`src/rtl/rr_arb_2x1_nbit_pkg.sv`:
```
// rtl/rr_arb_2x1_nbit_pkg.sv - shared state and select encodings for the round-robin arbiter
package rr_arb_2x1_nbit_pkg;

  // Output register occupancy
  localparam logic ST_EMPTY = 1'b0;
  localparam logic ST_FULL  = 1'b1;

  // Mux select / grant encoding
  localparam logic SEL_W0 = 1'b0;
  localparam logic SEL_W1 = 1'b1;

endpackage

```
`src/rtl/mux_2x1_nbit.sv`:
```
// rtl/mux_2x1_nbit.sv - combinational 2:1 N-bit select
module mux_2x1_nbit #(
  parameter int N = 3
) (
  input  logic [N-1:0] i_d0,
  input  logic [N-1:0] i_d1,
  input  logic         i_sel,
  output logic [N-1:0] o_y
);

  assign o_y = i_sel ? i_d1 : i_d0;

endmodule

```
`src/rtl/rr_arb_2x1_nbit.sv`:
```
// rtl/rr_arb_2x1_nbit.sv - two-source round-robin arbiter with registered N-bit output
module rr_arb_2x1_nbit
  import rr_arb_2x1_nbit_pkg::*;
#(
  parameter int N  = 3,
  parameter int CW = 8
) (
  input  logic          clk,
  input  logic          rst_n,
  input  logic [N-1:0]  w0,
  input  logic          v0,
  output logic          rdy0,
  input  logic [N-1:0]  w1,
  input  logic          v1,
  output logic          rdy1,
  output logic [N-1:0]  f,
  output logic          f_valid,
  input  logic          f_ready,
  output logic          s,
  output logic [CW-1:0] gcnt0,
  output logic [CW-1:0] gcnt1
);

  localparam logic [CW-1:0] CNT_ONE = CW'(1);
  localparam logic [CW-1:0] CNT_MAX = '1;

  logic          r_state;
  logic          r_last;
  logic          r_s;
  logic [N-1:0]  r_f;
  logic [CW-1:0] r_gcnt0;
  logic [CW-1:0] r_gcnt1;

  logic          w_accept;
  logic          w_any;
  logic          w_gnt;
  logic          w_xfer;
  logic [N-1:0]  w_mux;

  // The register can take a word when it is empty or being drained this cycle
  assign w_accept = (r_state == ST_EMPTY) | f_ready;
  assign w_any    = v0 | v1;
  assign w_xfer   = w_accept & w_any;

  // Grant: a lone requester wins outright, contention goes to the source not served last
  always_comb begin
    w_gnt = SEL_W0;
    if (v0 && v1) begin
      w_gnt = ~r_last;
    end else if (v1) begin
      w_gnt = SEL_W1;
    end
  end

  // Ready is gated with rst_n so no source sees a handshake while the state is being forced
  assign rdy0 = rst_n & w_accept & v0 & (w_gnt == SEL_W0);
  assign rdy1 = rst_n & w_accept & v1 & (w_gnt == SEL_W1);

  mux_2x1_nbit #(
    .N (N)
  ) u_mux (
    .i_d0  (w0),
    .i_d1  (w1),
    .i_sel (w_gnt),
    .o_y   (w_mux)
  );

  // Output register FSM: loads on a transfer, holds data/select otherwise, tracks fairness and grant counts
  always_ff @(posedge clk) begin
    if (!rst_n) begin
      r_state <= ST_EMPTY;
      r_f     <= '0;
      r_s     <= SEL_W0;
      r_last  <= SEL_W1;
      r_gcnt0 <= '0;
      r_gcnt1 <= '0;
    end else begin
      if (w_xfer) begin
        r_f    <= w_mux;
        r_s    <= w_gnt;
        r_last <= w_gnt;
        if (w_gnt == SEL_W0) begin
          if (r_gcnt0 != CNT_MAX) r_gcnt0 <= r_gcnt0 + CNT_ONE;
        end else begin
          if (r_gcnt1 != CNT_MAX) r_gcnt1 <= r_gcnt1 + CNT_ONE;
        end
      end
      case (r_state)
        ST_EMPTY: if (w_xfer) r_state <= ST_FULL;
        ST_FULL:  if (f_ready && !w_any) r_state <= ST_EMPTY;
      endcase
    end
  end

  assign f       = r_f;
  assign s       = r_s;
  assign f_valid = (r_state == ST_FULL);
  assign gcnt0   = r_gcnt0;
  assign gcnt1   = r_gcnt1;

endmodule
```
`config.mk`:
```
export PLATFORM = asap7
export DESIGN_NAME = rr_arb_2x1_nbit
export DESIGN_NICKNAME = d
export VERILOG_FILES = /design/src/rtl/rr_arb_2x1_nbit_pkg.sv /design/src/rtl/mux_2x1_nbit.sv /design/src/rtl/rr_arb_2x1_nbit.sv
export SDC_FILE = /design/constraint.sdc
export NUM_CORES = 1
export LEC_CHECK = 0
export BUFFER_PORTS_ARGS = -buffer_cell BUFx2_ASAP7_75t_R
export CORE_UTILIZATION = 50
export CORNER = TC
export DETAILED_ROUTE_END_ITERATION = 6
export HOLD_SLACK_MARGIN = 3.0
export PLACE_DENSITY = 0.77
export SLEW_MARGIN = 30
export SYNTH_ARGS = -nofsm -noshare
export SYNTH_HDL_FRONTEND = slang
export SYNTH_SLANG_ARGS = --single-unit
```
`constraint.sdc`:
```
# times in ps, capacitances in fF
create_clock -name clk -period 320 [get_ports clk]
set_clock_uncertainty 10 [all_clocks]
set_input_delay 96 -clock clk [delete_from_list [all_inputs] [get_ports clk]]
set_output_delay 96 -clock clk [all_outputs]
set_load 2 [all_outputs]
```
`asap7_excerpts/config.mk`:
```
# Excerpt of asap7/config.mk
# A value set with ?= is a default, which the design's own settings replace.
export DONT_USE_CELLS          = *x1p*_ASAP7* *xp*_ASAP7*
export DONT_USE_CELLS          += SDF* ICG*
export PLACE_DENSITY ?= 0.60
export MIN_ROUTING_LAYER       ?= M2
export MIN_CLK_ROUTING_LAYER   ?= M4
export MAX_ROUTING_LAYER       ?= M7
```
`asap7_excerpts/tech.lef`:
```
# Excerpt of asap7/lef/asap7_tech_1x_201209.lef
LAYER M2
  TYPE ROUTING ;
  DIRECTION HORIZONTAL ;
  WIDTH 0.018 ;
  PITCH 0.045 0.036 ;
END M2
LAYER M3
  TYPE ROUTING ;
  DIRECTION VERTICAL ;
  PITCH 0.036 ;
  WIDTH 0.018 ;
END M3
LAYER M4
  TYPE ROUTING ;
  DIRECTION HORIZONTAL ;
  PITCH 0.048 ;
  WIDTH 0.024 ;
END M4
LAYER M5
  TYPE ROUTING ;
  DIRECTION VERTICAL ;
  PITCH 0.048 ;
  WIDTH 0.024 ;
END M5
LAYER M6
  TYPE ROUTING ;
  DIRECTION HORIZONTAL ;
  PITCH 0.064 ;
  WIDTH 0.032 ;
END M6
LAYER M7
  TYPE ROUTING ;
  DIRECTION VERTICAL ;
  PITCH 0.064 ;
  WIDTH 0.032 ;
  TYPE ROUTING ;
  DIRECTION VERTICAL ;
END M7
# Excerpt of asap7/lef/asap7sc7p5t_28_R_1x_220121a.lef
SITE asap7sc7p5t
  CLASS CORE ;
  SIZE 0.054 BY 0.270 ;
END asap7sc7p5t
```
`asap7_excerpts/setRC.tcl`:
```
# Excerpt of asap7/setRC.tcl
# Resistance in kohm and capacitance in fF, per um of wire. Final timing uses extracted values instead.
set_layer_rc -layer M2 -resistance 4.62311E-02 -capacitance 1.84542E-01
set_layer_rc -layer M3 -resistance 3.63251E-02 -capacitance 1.53955E-01
set_layer_rc -layer M4 -resistance 2.03083E-02 -capacitance 1.89434E-01
set_layer_rc -layer M5 -resistance 1.93005E-02 -capacitance 1.71593E-01
set_layer_rc -layer M6 -resistance 1.18619E-02 -capacitance 1.76146E-01
set_layer_rc -layer M7 -resistance 1.25311E-02 -capacitance 1.47030E-01
set_wire_rc -signal -resistance 3.23151E-02 -capacitance 1.73323E-01
set_wire_rc -clock -resistance 5.13971E-02 -capacitance 1.44549E-01
```
`asap7_excerpts/cells.lib`:
```
/* Excerpt of the cell library that the flow read, with its values unchanged. Cells: for some kinds
   of gate, the type with the most instances after synthesis of the first run. Some cells of the
   worst setup path after synthesis of the first run are included. Delay tables are given for some
   arcs of that path. Where several tables fit an arc's edges, the slowest sets its delay; tables
   that set no delay on this path are left out. The other tables are samples, cut to their first
   index points. All files have the units and conditions of the first. Other cells, attributes and
   tables are omitted. */
/* asap7/lib/NLDM/asap7sc7p5t_AO_RVT_TT_nldm_211120.lib.gz */
library (asap7sc7p5t_AO_RVT_TT_nldm_211120) {
  delay_model : table_lookup;
  capacitive_load_unit (1,ff);
  leakage_power_unit : "1pW";
  time_unit : "1ps";
  voltage_unit : "1V";
  input_threshold_pct_fall : 50;
  input_threshold_pct_rise : 50;
  nom_temperature : 25;
  nom_voltage : 0.7;
  output_threshold_pct_fall : 50;
  output_threshold_pct_rise : 50;
  slew_lower_threshold_pct_fall : 10;
  slew_lower_threshold_pct_rise : 10;
  slew_upper_threshold_pct_fall : 90;
  slew_upper_threshold_pct_rise : 90;
  operating_conditions (PVT_0P7V_25C) {
    process : 1;
    temperature : 25;
    voltage : 0.7;
  }
  cell (AO21x1_ASAP7_75t_R) {
    area : 0.08748;
    leakage_power () {
      value : 121.333;
    }
    pin (Y) {
      direction : output;
      function : "(A1 * A2) + (B)";
    }
    pin (A1) {
      direction : input;
      capacitance : 0.556025;
    }
    pin (A2) {
      direction : input;
      capacitance : 0.57002;
    }
    pin (B) {
      direction : input;
      capacitance : 0.570737;
    }
  }
}
/* asap7/lib/NLDM/asap7sc7p5t_INVBUF_RVT_TT_nldm_220122.lib.gz */
library (asap7sc7p5t_INVBUF_RVT_TT_nldm_211120) {
  lu_table_template (delay_template_7x7_x1) {
    variable_1 : input_net_transition;
    variable_2 : total_output_net_capacitance;
  }
  power_lut_template (power_template_7x7_x1) {
    variable_1 : input_transition_time;
    variable_2 : total_output_net_capacitance;
  }
  cell (BUFx3_ASAP7_75t_R) {
    area : 0.08748;
    pin (Y) {
      direction : output;
      function : "A";
      timing () {
        related_pin : "A";
        timing_sense : positive_unate;
        timing_type : combinational;
        cell_fall (delay_template_7x7_x1) {
          index_1 ("5, 10, 20, 40, 80, 160, 320");
          index_2 ("1.44, 2.88, 5.76, 11.52, 23.04, 46.08, 92.16");
          values ( \
            "16.6395, 18.8667, 22.6254, 29.2754, 41.9648, 67.0208, 116.975", \
            "18.3329, 20.5664, 24.3236, 30.9962, 43.6936, 68.7655, 118.733", \
            "22.0225, 24.2364, 27.9728, 34.4761, 47.1618, 72.2073, 122.171", \
            "28.2286, 30.5576, 34.4179, 41.1153, 53.6814, 78.6843, 128.637", \
            "36.802, 39.3076, 43.3931, 50.3196, 63.009, 88.0221, 137.98", \
            "48.5232, 51.374, 55.7983, 62.9923, 75.8811, 100.929, 150.946", \
            "64.3952, 67.6884, 72.6856, 80.5673, 93.6845, 118.575, 168.232" \
          );
        }
      }
    }
    pin (A) {
      direction : input;
      capacitance : 0.62959;
    }
  }
  cell (INVx1_ASAP7_75t_R) {
    area : 0.04374;
    leakage_power () {
      value : 51.1588;
    }
    pin (Y) {
      direction : output;
      function : "!A";
      internal_power () {
        related_pin : "A";
        rise_power (power_template_7x7_x1) {
          index_1 ("5, 10");
          index_2 ("0.72, 1.44");
          values ( \
            "0.121576, 0.124757", \
            "0.116237, 0.119238" \
          );
        }
      }
    }
    pin (A) {
      direction : input;
      capacitance : 0.619928;
    }
  }
}
/* asap7/lib/NLDM/asap7sc7p5t_OA_RVT_TT_nldm_211120.lib.gz */
library (asap7sc7p5t_OA_RVT_TT_nldm_211120) {
  lu_table_template (delay_template_7x7_x1) {
    variable_1 : input_net_transition;
    variable_2 : total_output_net_capacitance;
  }
  cell (OA211x2_ASAP7_75t_R) {
    area : 0.11664;
    leakage_power () {
      value : 158.446;
    }
    pin (Y) {
      direction : output;
      function : "(A1 * B * C) + (A2 * B * C)";
      timing () {
        related_pin : "B";
        timing_sense : positive_unate;
        timing_type : combinational;
        when : "(A1 * A2 * C)";
        cell_fall (delay_template_7x7_x1) {
          index_1 ("5, 10, 20, 40, 80, 160, 320");
          index_2 ("1.44, 2.88, 5.76, 11.52, 23.04, 46.08, 92.16");
          values ( \
            "35.09, 39.0991, 45.5272, 56.2338, 75.6081, 113.393, 188.486", \
            "36.8354, 40.8781, 47.2683, 57.9714, 77.4708, 115.231, 190.341", \
            "40.1358, 44.159, 50.5925, 61.3056, 80.8182, 118.601, 193.693", \
            "47.7278, 51.6978, 58.1822, 68.9126, 88.4301, 126.244, 201.343", \
            "61.6576, 65.7377, 72.195, 82.9658, 102.491, 140.269, 215.308", \
            "82.877, 87.5061, 94.5731, 105.796, 125.486, 163.275, 238.28", \
            "113.474, 118.779, 126.622, 138.773, 158.961, 196.839, 271.905" \
          );
        }
      }
    }
    pin (A1) {
      direction : input;
      capacitance : 0.488092;
    }
    pin (A2) {
      direction : input;
      capacitance : 0.516908;
    }
    pin (B) {
      direction : input;
      capacitance : 0.393812;
    }
    pin (C) {
      direction : input;
      capacitance : 0.404454;
    }
  }
}
/* asap7/lib/NLDM/asap7sc7p5t_SEQ_RVT_TT_nldm_220123.lib */
library (asap7sc7p5t_SEQ_RVT_TT_nldm_220123) {
  power_lut_template (passive_power_template_7x1) {
    variable_1 : input_transition_time;
  }
  cell (DFFHQNx1_ASAP7_75t_R) {
    area : 0.2916;
    leakage_power () {
      value : 229.737;
    }
    pin (QN) {
      direction : output;
      function : "IQN";
    }
    pin (CLK) {
      direction : input;
      capacitance : 0.474736;
      internal_power () {
        when : "(!D * !QN)";
        fall_power (passive_power_template_7x1) {
          index_1 ("5, 10");
          values ( \
            "0.573837, 0.570405" \
          );
        }
      }
    }
    pin (D) {
      direction : input;
      capacitance : 0.558822;
    }
    ff (IQN,IQNN) {
      clocked_on : "CLK";
      next_state : "!D";
    }
  }
}
/* asap7/lib/NLDM/asap7sc7p5t_SIMPLE_RVT_TT_nldm_211120.lib.gz */
library (asap7sc7p5t_SIMPLE_RVT_TT_nldm_211120) {
  lu_table_template (delay_template_7x7_x1) {
    variable_1 : input_net_transition;
    variable_2 : total_output_net_capacitance;
  }
  cell (AND2x2_ASAP7_75t_R) {
    area : 0.08748;
    leakage_power () {
      value : 149.786;
    }
    pin (Y) {
      direction : output;
      function : "(A * B)";
      timing () {
        related_pin : "B";
        timing_sense : positive_unate;
        timing_type : combinational;
        cell_fall (delay_template_7x7_x1) {
          index_1 ("5, 10, 20, 40, 80, 160, 320");
          index_2 ("1.44, 2.88, 5.76, 11.52, 23.04, 46.08, 92.16");
          values ( \
            "19.0076, 22.1021, 27.4, 37.0981, 55.9564, 93.4625, 168.359", \
            "20.6979, 23.8095, 29.1045, 38.8141, 57.6798, 95.1968, 170.106", \
            "24.3725, 27.4639, 32.7735, 42.4365, 61.305, 98.8263, 173.737", \
            "30.8326, 34.0313, 39.3245, 49.0644, 67.8802, 105.382, 180.273", \
            "39.9316, 43.3393, 48.9381, 58.8166, 77.7734, 115.191, 190.062", \
            "52.7046, 56.5145, 62.5248, 72.6568, 91.5942, 129.17, 203.843", \
            "70.514, 74.9035, 81.5415, 92.181, 111.274, 148.692, 223.792" \
          );
        }
      }
    }
    pin (A) {
      direction : input;
      capacitance : 0.483326;
    }
    pin (B) {
      direction : input;
      capacitance : 0.526322;
    }
  }
}
```
# The excerpt's cells in the synthesized netlist of the first run
# synth_cells_by_type
lib_cell	n	area_um2
INVx1	29	1.268
DFFHQNx1	22	6.415
AO21x1	10	0.875
OA211x2	9	1.050
AND2x2	8	0.700
BUFx3	1	0.087
other types (21)	58	6.153
total	137	16.548

# Worst setup path after synthesis of the first run, arc by arc
# OpenSTA, ideal clock, no wires.
# synth_path_start
kind	in2out
port_arrival_ps	96.0
# synth_arcs
lib_cell	arc	edges	input_slew_ps	fanout	load_fF	arc_delay_ps	out_arrival_ps
BUFx3	A to Y	fall to fall	0.0	9	5.34	20.4	116.4
OA211x2	B to Y	fall to fall	16.6	1	0.53	36.5	152.9
BUFx2	A to Y	fall to fall	12.5	9	4.69	27.4	180.3
AND2x2	B to Y	fall to fall	20.2	1	2.00	25.6	205.9
# synth_capture
arrival_ps	205.9
required_ps	214.0
setup_slack_ps	8.1

==> results of run 1 <==
cell usage in the layout (no fill, tap or decap):
master / n
BUFx3: 8
OA211x2: 9
OAI21x1: 3
AND2x2: 8
OR2x2: 2
INVx1: 29
AO21x1: 10
AO32x1: 1
OA21x2: 7
AOI211x1: 2
AOI21x1: 5
AND5x1: 1
INVx3: 1
AND3x1: 4
NAND3x1: 1
BUFx2: 35
OR4x2: 1
AO221x1: 1
NAND2x1: 2
DFFHQNx1: 22
NOR2x1: 3
OR3x1: 6
OR4x1: 5
AND4x1: 2
NOR3x1: 1
AND3x2: 1
XNOR2x2: 2
OR5x1: 3
through the flow:
step                      std cells  hold WS, ps  setup TNS, ps  power (mW)  utilization [%]
after floorplan                 137         43.9              0       0.112                -
after global placement          210         46.7          -2.05       0.120             61.9
final                           217         44.9          -2.17       0.155             63.6
after detailed placement        210         47.4          -3.36       0.120             61.9
after CTS                       215         45.6          -3.50       0.155             63.1
after global routing            217         47.4          -10.2       0.160             63.6
synthesized netlist by cell type:
master,instances
NOR3x1,1
OR5x1,3
AO221x1,1
AND3x1,4
AOI211x1,2
AO32x1,1
AND4x1,2
NAND3x1,1
AND2x2,8
AND5x1,1
AND3x2,1
OA211x2,9
INVx1,29
AO21x1,10
OR4x2,1
OA21x2,7
OR3x1,6
NAND2x1,2
BUFx2,5
BUFx3,1
OR2x2,2
DFFHQNx1,22
XNOR2x2,2
OAI21x1,3
AOI21x1,5
NOR2x1,3
OR4x1,5
timing repair:
item	CTS	global route
pin swaps	2	1
endpoints found under the setup margin	1	2
hold buffers	0	0
cloned	0	0
gates resized for setup	1	0
setup buffers	1	2
final cells by class:
type	count	area, um2
clock buffer	3	0.219
clock inverter	1	0.0729
fill	181	11.8
inverter	29	1.27
multi-input combinational	80	8.41
sequential	22	6.42
tap	42	1.22
timing repair buffer	40	3.03
metal layers:
| layer | part of all wire, % | wire length [um] | global-route usage, % | vias to the layer above |
|---|---|---|---|---|
| M3 | 46 | 143 | 13.2 | 70 |
| M7 | 0 | 0 | 0 | - |
| M1 | - | - | - | 545 |
| M6 | 0 | 0 | 0 | 0 |
| M2 | 39 | 121 | 14.2 | 692 |
| M4 | 9.3 | 29 | 3.29 | 21 |
| M5 | 5.8 | 18 | 2.25 | 0 |
power by group through the flow:
| stage | clock network (mW) | registers [mW] | logic (mW) |
|---|---|---|---|
| final | 0.0379 | 0.0876 | 0.0297 |
| after global routing | 0.0409 | 0.0878 | 0.0311 |
| after CTS | 0.0382 | 0.0876 | 0.0291 |
| after detailed placement | 0 | 0.0914 | 0.0284 |
| after global placement | 0 | 0.0914 | 0.0282 |
| after floorplan | 0 | 0.0904 | 0.0213 |
kinds of logic after synthesis:
group | after synthesis | synth area share (%)
AND/OR/NAND/NOR | 40 | 23.6
AO/OA/AOI/OAI | 38 | 25.3
buffers and inverters | 35 | 10.4
flip-flops | 22 | 38.8
XOR/XNOR | 2 | 1.94
state kept, by name (all words and copies together), names as in the netlist:
signal,count
s,1
gcnt1,8
gcnt0,8
r_last,1
f,3
f_valid,1
path summary, 6_finish.rpt:
path	cells past startpoint	slack (ps)	endpoint
max	4	-2	rdy1
min	1	45	gcnt0[4]
max reg2reg	4	55	gcnt0[7]
min reg2reg	1	45	gcnt0[4]
worst max-delay path, delay by kind of cell, from the launching register on:
family / cells / cell delay, ps
simple gates: 2 / 49
buf+inv: 1 / 19
flops: 1 / 62
compound gates: 1 / 36
==> metrics, run 1 <==
Gate Count Post-Synth=roughly 140; # diodes=0; violated checks=setup timing; Hold Crit Class=flip-flop to flip-flop; max-cap violation count=0; core area=roughly 32 um2; DRT iter0 DRCs=23; CP max FO=2; slowest cell on the critical path=DFFHQNx1; Root Buffer=BUFx2; post-synth cell types=27; crit path DAT=216 ps; Die X-Extent=about 7.8 um; cell area after layout=roughly 21 um2; period utilization=101%; vias in the first global route=about 1300; DRC viols=0; Power Internal=approximately 0.11 mW; Slew Viols, Final=0; ordered list of cells on the worst path=OR2x2, OA211x2, AND2x2, BUFx3; worst setup path startpoint=f_valid; Hold Vio Cnt, Final=0; die outline height=7.75 um; Area contributors post-synth=DFFHQNx1 (39%), INVx1 (7.7%), OA211x2 (6.3%), AO21x1 (5.3%), OA21x2 (4.3%); Place WS=-3.36 ps; Slew HR=around 80%; # port buffers=33; Clk pwr share=~24%; Fmax=approximately 3100 MHz; worst slew pin tran=about 63 ps; GP Congestion=~0.50; synthesized area per cell=0.121 um2; post-synth top area cell=DFFHQNx1; row cnt=21; GRT Resource Usage Total=6.71%; mapped cell area=~17 um2; Max stage delay on crit path=62 ps; Sw Ratio=28.3%; critical path class=flip-flop to primary output; Tmin final=between 300 and 400 ps; Post-DRT Antenna Nets=0; maximum vdd drop=0.00513 V; Yosys top cell area share=about two fifths; CTS tree=done; clock transition at the registers of the reported paths=between 40 and 50 ps; syn nets=around 150; LEAKAGE=approximately 18 nW; CTS buffer count=3; Seq cells post-synth=22; largest net degree at the start of global routing=14; Min-Delay Startpoint=gcnt0[4]; layout cell share with drive strength beyond 1=around 42%; part of the power in combinational logic=a little under a fifth; total grt overflow=0; status=finished with violations; routed wire length per instance=around 1.4 um; RSZ-0062 raised after global routing=yes; Seq/Total Area, Yosys=38.8%; Worst R2R Start=gcnt0[0]; CP required=about 210 ps; Final #Nets=approximately 190; Crit. End Element=primary output; final wirelength=just over 300 um; drt first pass iters=2; first-pass GRT wire length=approximately 530 um; H-tree depth=1; Worst Setup Start Kind=flip-flop; endpoints failing setup=1; Flop pwr share=about 56%; Initial Util=51.0%; CTS max path bufs=2; Detailed Place HPWL=~250 um; post-synthesis to final-layout area growth=24.8%; PnR worst setup slack=-2.17 ps; via count=1328; CTS Sinks=22; area of placed instances=~20 um2; Vias per Instance=around 6; Die ar.=around 60 um2; IO Pins=34; Clk Latency, worst-skew pair=around 50 ps; Yosys Warn Count=1; pwr dens=approximately 7500 nW/um2; Sw Pwr=approximately 0.044 mW
(Power assumes the default switching activity.)
==> run 2, diff against run 1 <==
RECOVER_POWER = 100   (was not set)
==> run 2 against run 1 <==
  * The run still ends with setup timing unresolved
  * Via count hardly changed
  * Maximum frequency barely moved
  * Clock power about the same
  * Sequential power hardly changed
  * Combinational power is essentially flat
  * Cell area fell by 0.14%
  * Global-route usage is the same
  * Cell count did not move
  * Power is essentially flat
  * Sequential share of layout area about the same
  * Highest routed layer unchanged
==> metrics, run 2 (synthesis results as in run 1) <==
IO Pins=34 (unchanged); M4 WL=31 um (was 29 um); M3 WL post-DR=143 um (unchanged); H-tree depth=1 (unchanged); drt first pass iters=3 (was 2); # diodes=0 (unchanged); Fmax=3100 MHz (about the same); RSZ-0062 raised after global routing=yes (unchanged); DRT iter0 DRCs=23 (unchanged); Detailed Place HPWL=245 um (unchanged); final wirelength=310 um (was 311 um); Power Total=0.155 mW (about the same); Post-DRT Antenna Nets=0 (unchanged); CTS Sinks=22 (unchanged); CP required=214 ps (about the same); pwr dens=7520 nW/um2 (about the same); Root Buffer=BUFx2 (unchanged); most frequent cells in the layout=BUFx2 (36), INVx1 (29), DFFHQNx1 (22), AO21x1 (10), OA211x2 (9) (was BUFx2 (35), INVx1 (29), DFFHQNx1 (22), AO21x1 (10), OA211x2 (9)); largest net degree at the start of global routing=14 (unchanged); GP Congestion=0.496 (unchanged); LEAKAGE=18.1 nW (was 18.2 nW); Hold Vio Cnt, Final=0 (unchanged); vias in the first global route=1290 (unchanged); Die ar.=60.1 um2 (unchanged); critical path class=flip-flop to primary output (unchanged); clock transition at the registers of the reported paths=43 ps (about the same); Max stage delay on crit path=62 ps (about the same); TNS Setup=-2.41 ps (was -2.17 ps); row cnt=21 (unchanged); hold_buf cts=0 (unchanged); CTS tree=done (unchanged); PnR worst setup slack=-2.41 ps (was -2.17 ps); endpoints failing setup=1 (unchanged); CP max FO=2 (unchanged); max-cap violation count=0 (unchanged); hold slack final=45.0 ps (was 44.9 ps); period utilization=101% (about the same); fillcell total=183 (was 181); Final #Nets=187 (unchanged); routed wire length per instance=1.43 um (about the same); Clk Latency, worst-skew pair=50 ps (about the same); Worst Setup Start Kind=flip-flop (unchanged); Crit. End Element=primary output (unchanged); leading cell type in the layout, fill and taps excluded=BUFx2 (unchanged); Tmin final=322 ps (about the same); maximum vdd drop=0.00512 V (was 0.00513 V); die outline height=7.75 um (unchanged); core area=32.5 um2 (unchanged); GRT Resource Usage Total=6.71% (unchanged); CTS max path bufs=2 (unchanged); DRC viols=0 (unchanged); post-synthesis to final-layout area growth=24.6% (was 24.8%); Slew Viols, Final=0 (unchanged); Vias per Instance=6.12 (about the same); violated checks=setup timing (unchanged); worst r2r path cells=4 (unchanged); status=finished with violations (unchanged); first-pass GRT wire length=528 um (unchanged); slowest cell on the critical path=DFFHQNx1 (unchanged); # port buffers=33 (unchanged); Slew HR=80.3% (was 80.4%); Die X-Extent=7.75 um (unchanged); via count=1327 (was 1328); crit path DAT=216 ps (about the same); worst slew pin tran=63.0 ps (was 62.7 ps); wl on M2=118 um (was 121 um); ordered list of cells on the worst path=OR2x2, OA211x2, AND2x2, BUFx3 (unchanged); layout cell share with drive strength beyond 1=41.7% (was 42.3%); Initial Util=51.0% (unchanged); CTS buffer count=3 (unchanged); Hold Crit Class=flip-flop to flip-flop (unchanged); Worst Hold Path Cells=1 (unchanged); total grt overflow=0 (unchanged)
## run 2: layer usage
layer  global-route usage [%]  part of all wire, %  vias to the layer above
M3                       13.2                   46                       74
M7                          0                    0                        -
M4                       3.29                   10                       21
M6                          0                    0                        0
M1                          -                    -                      545
M5                       2.25                  5.8                        0
M2                       14.2                   38                      687
## run 2: report_power, final
| part | internal [mW] | switching (mW) |
|---|---|---|
| Clock | 0.0111 | 0.0269 |
| Sequential | 0.0846 | 0.00295 |
| Combinational | 0.0155 | 0.0140 |
## run 2: metrics by stage
stage	util, %	area (um2)	setup slack, ps	cells
floorplan	-	16.5	8.09	137
global placement	61.9	20.1	-2.05	210
detailed placement	61.9	20.1	-3.36	210
CTS	63.1	20.5	-3.50	215
global route	63.5	20.6	-8.69	217
finish	63.5	20.6	-2.41	217
## run 2: worst paths after layout
check	from	slack, ps	to
max	f_valid	-2	rdy1
min	gcnt0[4]	45	gcnt0[4]
max reg2reg	gcnt0[0]	52	gcnt0[7]
min reg2reg	gcnt0[4]	45	gcnt0[4]
## run 2: cell type report
class	instances	area [um2]	share of cell area (%)
clock buffers	3	0.219	1.06
clock inverters	1	0.0729	0.354
inverters	29	1.27	6.15
multi-input cells	80	8.40	40.7
flip-flops and latches	22	6.42	31.1
well taps	42	1.22	5.94
repair buffers	40	3.02	14.6
## run 2: critical path: cells and delay by family, from the launching register on
family	cells	cell delay [ps]
flip-flops	1	62
AO/OA/AOI/OAI	1	36
AND/OR/NAND/NOR	2	49
buffers and inverters	1	19
## run 2: repair_timing
| action | 4_1_cts | 5_1_grt |
|---|---|---|
| endpoints found under the setup margin | 1 | 2 |
| setup buffers | 1 | 2 |
| cloned | 0 | 0 |
| pin swaps | 2 | 1 |
| gates resized for setup | 1 | 0 |
==> run 3, diff against run 2 <==
CORE_MARGIN = 1   (was not set)
REMOVE_ABC_BUFFERS = 1   (was not set)
==> run 3 against run 2 <==
  * The flow now finishes without violations
  * Register-to-register slack better by 5 ps
  * Worst setup slack better by 5.8 ps
  * First-iteration DRC count is 17% lower
  * Global-route usage is 0.38 points lower
  * Hold slack worse by 0.11 ps
  * Die area stayed put
  * Clock power is 13% lower
  * Sequential share of layout area is 0.25 points higher
  * Utilization is 0.36 points lower
  * Sequential power hardly changed
  * Cell count is 1.4% lower
  * Critical path depth is 1 higher
  * Critical path type is now input port to primary output
==> metrics, run 3 (synthesis results as in run 1) <==
DRC viols=0 (unchanged); Final #Nets=185 (was 187); layout cell share with drive strength beyond 1=41.3% (was 41.7%); core area=32.5 um2 (unchanged); maximum vdd drop=0.00645 V (was 0.00512 V); Slew Viols, Final=0 (unchanged); CTS tree=done (unchanged); Die ar.=60.1 um2 (unchanged); Root Buffer=BUFx2 (unchanged); M4 WL=27 um (was 31 um); Tmin final=317 ps (was 322 ps); Power Total=0.150 mW (was 0.155 mW); CP max FO=2 (unchanged); Clk pwr share=22.0% (was 24.5%); period utilization=98.9% (was 101%); Crit. End Element=primary output (unchanged); first-pass GRT wire length=502 um (was 528 um); Sw Ratio=26.7% (was 28.3%); most frequent cells in the layout=BUFx2 (36), INVx1 (29), DFFHQNx1 (21), AO21x1 (10), OA211x2 (9) (was BUFx2 (36), INVx1 (29), DFFHQNx1 (22), AO21x1 (10), OA211x2 (9)); Clk Latency, worst-skew pair=47 ps (was 50 ps); clock transition at the registers of the reported paths=36 ps (was 43 ps); Fmax=3160 MHz (was 3100 MHz); Die X-Extent=7.75 um (unchanged); vias in the first global route=1301 (was 1290); routed wire length per instance=1.39 um (was 1.43 um); ordered list of cells on the worst path=BUFx2, OR2x2, OA211x2, AND2x4, BUFx6f (was OR2x2, OA211x2, AND2x2, BUFx3); Initial Util=51.0% (unchanged); # diodes=0 (unchanged); max-cap violation count=0 (unchanged); H-tree depth=1 (unchanged); Worst Hold Path Cells=1 (unchanged); PnR worst setup slack=3.38 ps (was -2.41 ps); total grt overflow=0 (unchanged); Flop pwr share=58.5% (was 56.5%); Max stage delay on crit path=38 ps (was 62 ps); drt first pass iters=2 (was 3); Detailed Place HPWL=243 um (was 245 um); RSZ-0062 raised after global routing=yes (unchanged); delay-heaviest family, CP=simple AND/OR/NAND/NOR gates (was flip-flops); pwr dens=7310 nW/um2 (was 7520 nW/um2); crit path DAT=211 ps (was 216 ps); Post-DRT Antenna Nets=0 (unchanged); die outline height=7.75 um (unchanged); part of the power in combinational logic=19.5% (was 19.0%); post-synthesis to final-layout area growth=23.9% (was 24.6%); Worst path depth=5 (was 4); status=finished clean (was finished with violations); DRT iter0 DRCs=19 (was 23); GP Congestion=0.520 (was 0.496); Power Internal=0.110 mW (was 0.111 mW); Hold Vio Cnt, Final=0 (unchanged); CTS max path bufs=2 (unchanged); largest net degree at the start of global routing=14 (unchanged); endpoints failing setup=0 (was 1); M3 WL post-DR=141 um (was 143 um); GRT Resource Usage Total=6.33% (was 6.71%); area of placed instances=20.1 um2 (unchanged); Sw Pwr=0.0400 mW (was 0.0439 mW); Vias per Instance=6.07 (was 6.12); wl on M2=116 um (was 118 um); final wirelength=298 um (was 310 um); CTS buffer count=3 (unchanged); Hold Crit Class=flip-flop to flip-flop (unchanged); row cnt=21 (unchanged); # port buffers=33 (unchanged); LEAKAGE=18.1 nW (about the same); leading cell type in the layout, fill and taps excluded=BUFx2 (unchanged); slowest cell on the critical path=OA211x2 (was DFFHQNx1); Slew HR=80.5% (was 80.3%); via count=1299 (was 1327); Worst Setup Start Kind=input port (was flip-flop); cell area after layout=20.5 um2 (was 20.6 um2); CP Buf/Inv Count=2 (was 1); worst r2r path cells=4 (unchanged); CP required=214 ps (about the same); CTS Sinks=22 (unchanged); critical path class=input port to primary output (was flip-flop to primary output); Place WS=-2.87 ps (was -3.36 ps); worst slew pin tran=62.4 ps (was 63.0 ps); IO Pins=34 (unchanged)
-- run 3: changes by cell type in the layout (fill, tap and decap cells not counted), sizes merged --
| cell | before | now |
|---|---|---|
| INV | 30 | 29 |
| BUF | 43 | 41 |
-- run 3: layout make-up --
cell class                      instances  area [um2]
Inverter                               29        1.27
Multi-Input combinational cell         80        8.46
Fill cell                             194        12.0
Clock buffer                            3       0.219
Timing Repair Buffer                   38        2.90
Tap cell                               42        1.22
Sequential cell                        22        6.43
-- run 3: power groups by stage --
stage | registers [mW] | logic [mW] | clock network (mW)
after floorplan | 0.0910 | 0.0184 | 0
after global placement | 0.0914 | 0.0281 | 0
after detailed placement | 0.0914 | 0.0283 | 0
after CTS | 0.0876 | 0.0291 | 0.0339
after global routing | 0.0879 | 0.0307 | 0.0355
final | 0.0877 | 0.0292 | 0.0330
-- run 3: final timing paths --
| kind | end | from | slack [ps] |
|---|---|---|---|
| min reg2reg | gcnt0[4] | gcnt0[4] | 45 |
| max reg2reg | gcnt0[7] | gcnt0[0] | 56 |
| max | rdy1 | f_ready | 3 |
| min | gcnt0[4] | gcnt0[4] | 45 |
-- run 3: stage by stage --
stage / instances / utilization (%) / TNS (ps) / hold slack [ps]
3_5_place_dp: 210 / 61.9 / -2.87 / 47.1
5_1_grt: 214 / 63.2 / -0.972 / 47.5
4_1_cts: 214 / 62.8 / 0 / 45.6
2_1_floorplan: 131 / - / 0 / 43.7
3_3_place_gp: 210 / 61.9 / -2.33 / 46.0
6_report: 214 / 63.2 / 0 / 44.9
-- run 3: per-layer routing --
metal	up-vias	global-route usage [%]	share of wire (%)
M1	540	-	-
M2	676	13.6	39
M3	62	12.5	47
M4	21	2.87	9.1
M5	0	1.96	3.7
M6	0	0	0
M7	-	0	0
-- run 3: worst register-to-register path: cells and delay by family (launching register included) --
kind	cells	stage delay, ps
and+or+nand+nor	3	156
DFF	1	71
AOI/OAI and AO/OA	1	13
-- run 3: timing repair --
| item | CTS | global route |
|---|---|---|
| pin swaps | 1 | 0 |
| setup buffers | 1 | 0 |
| endpoints found under the setup margin | 1 | 1 |
| resized for setup | 1 | 3 |
| hold buffers | 0 | 0 |
| gates cloned | 0 | 0 |
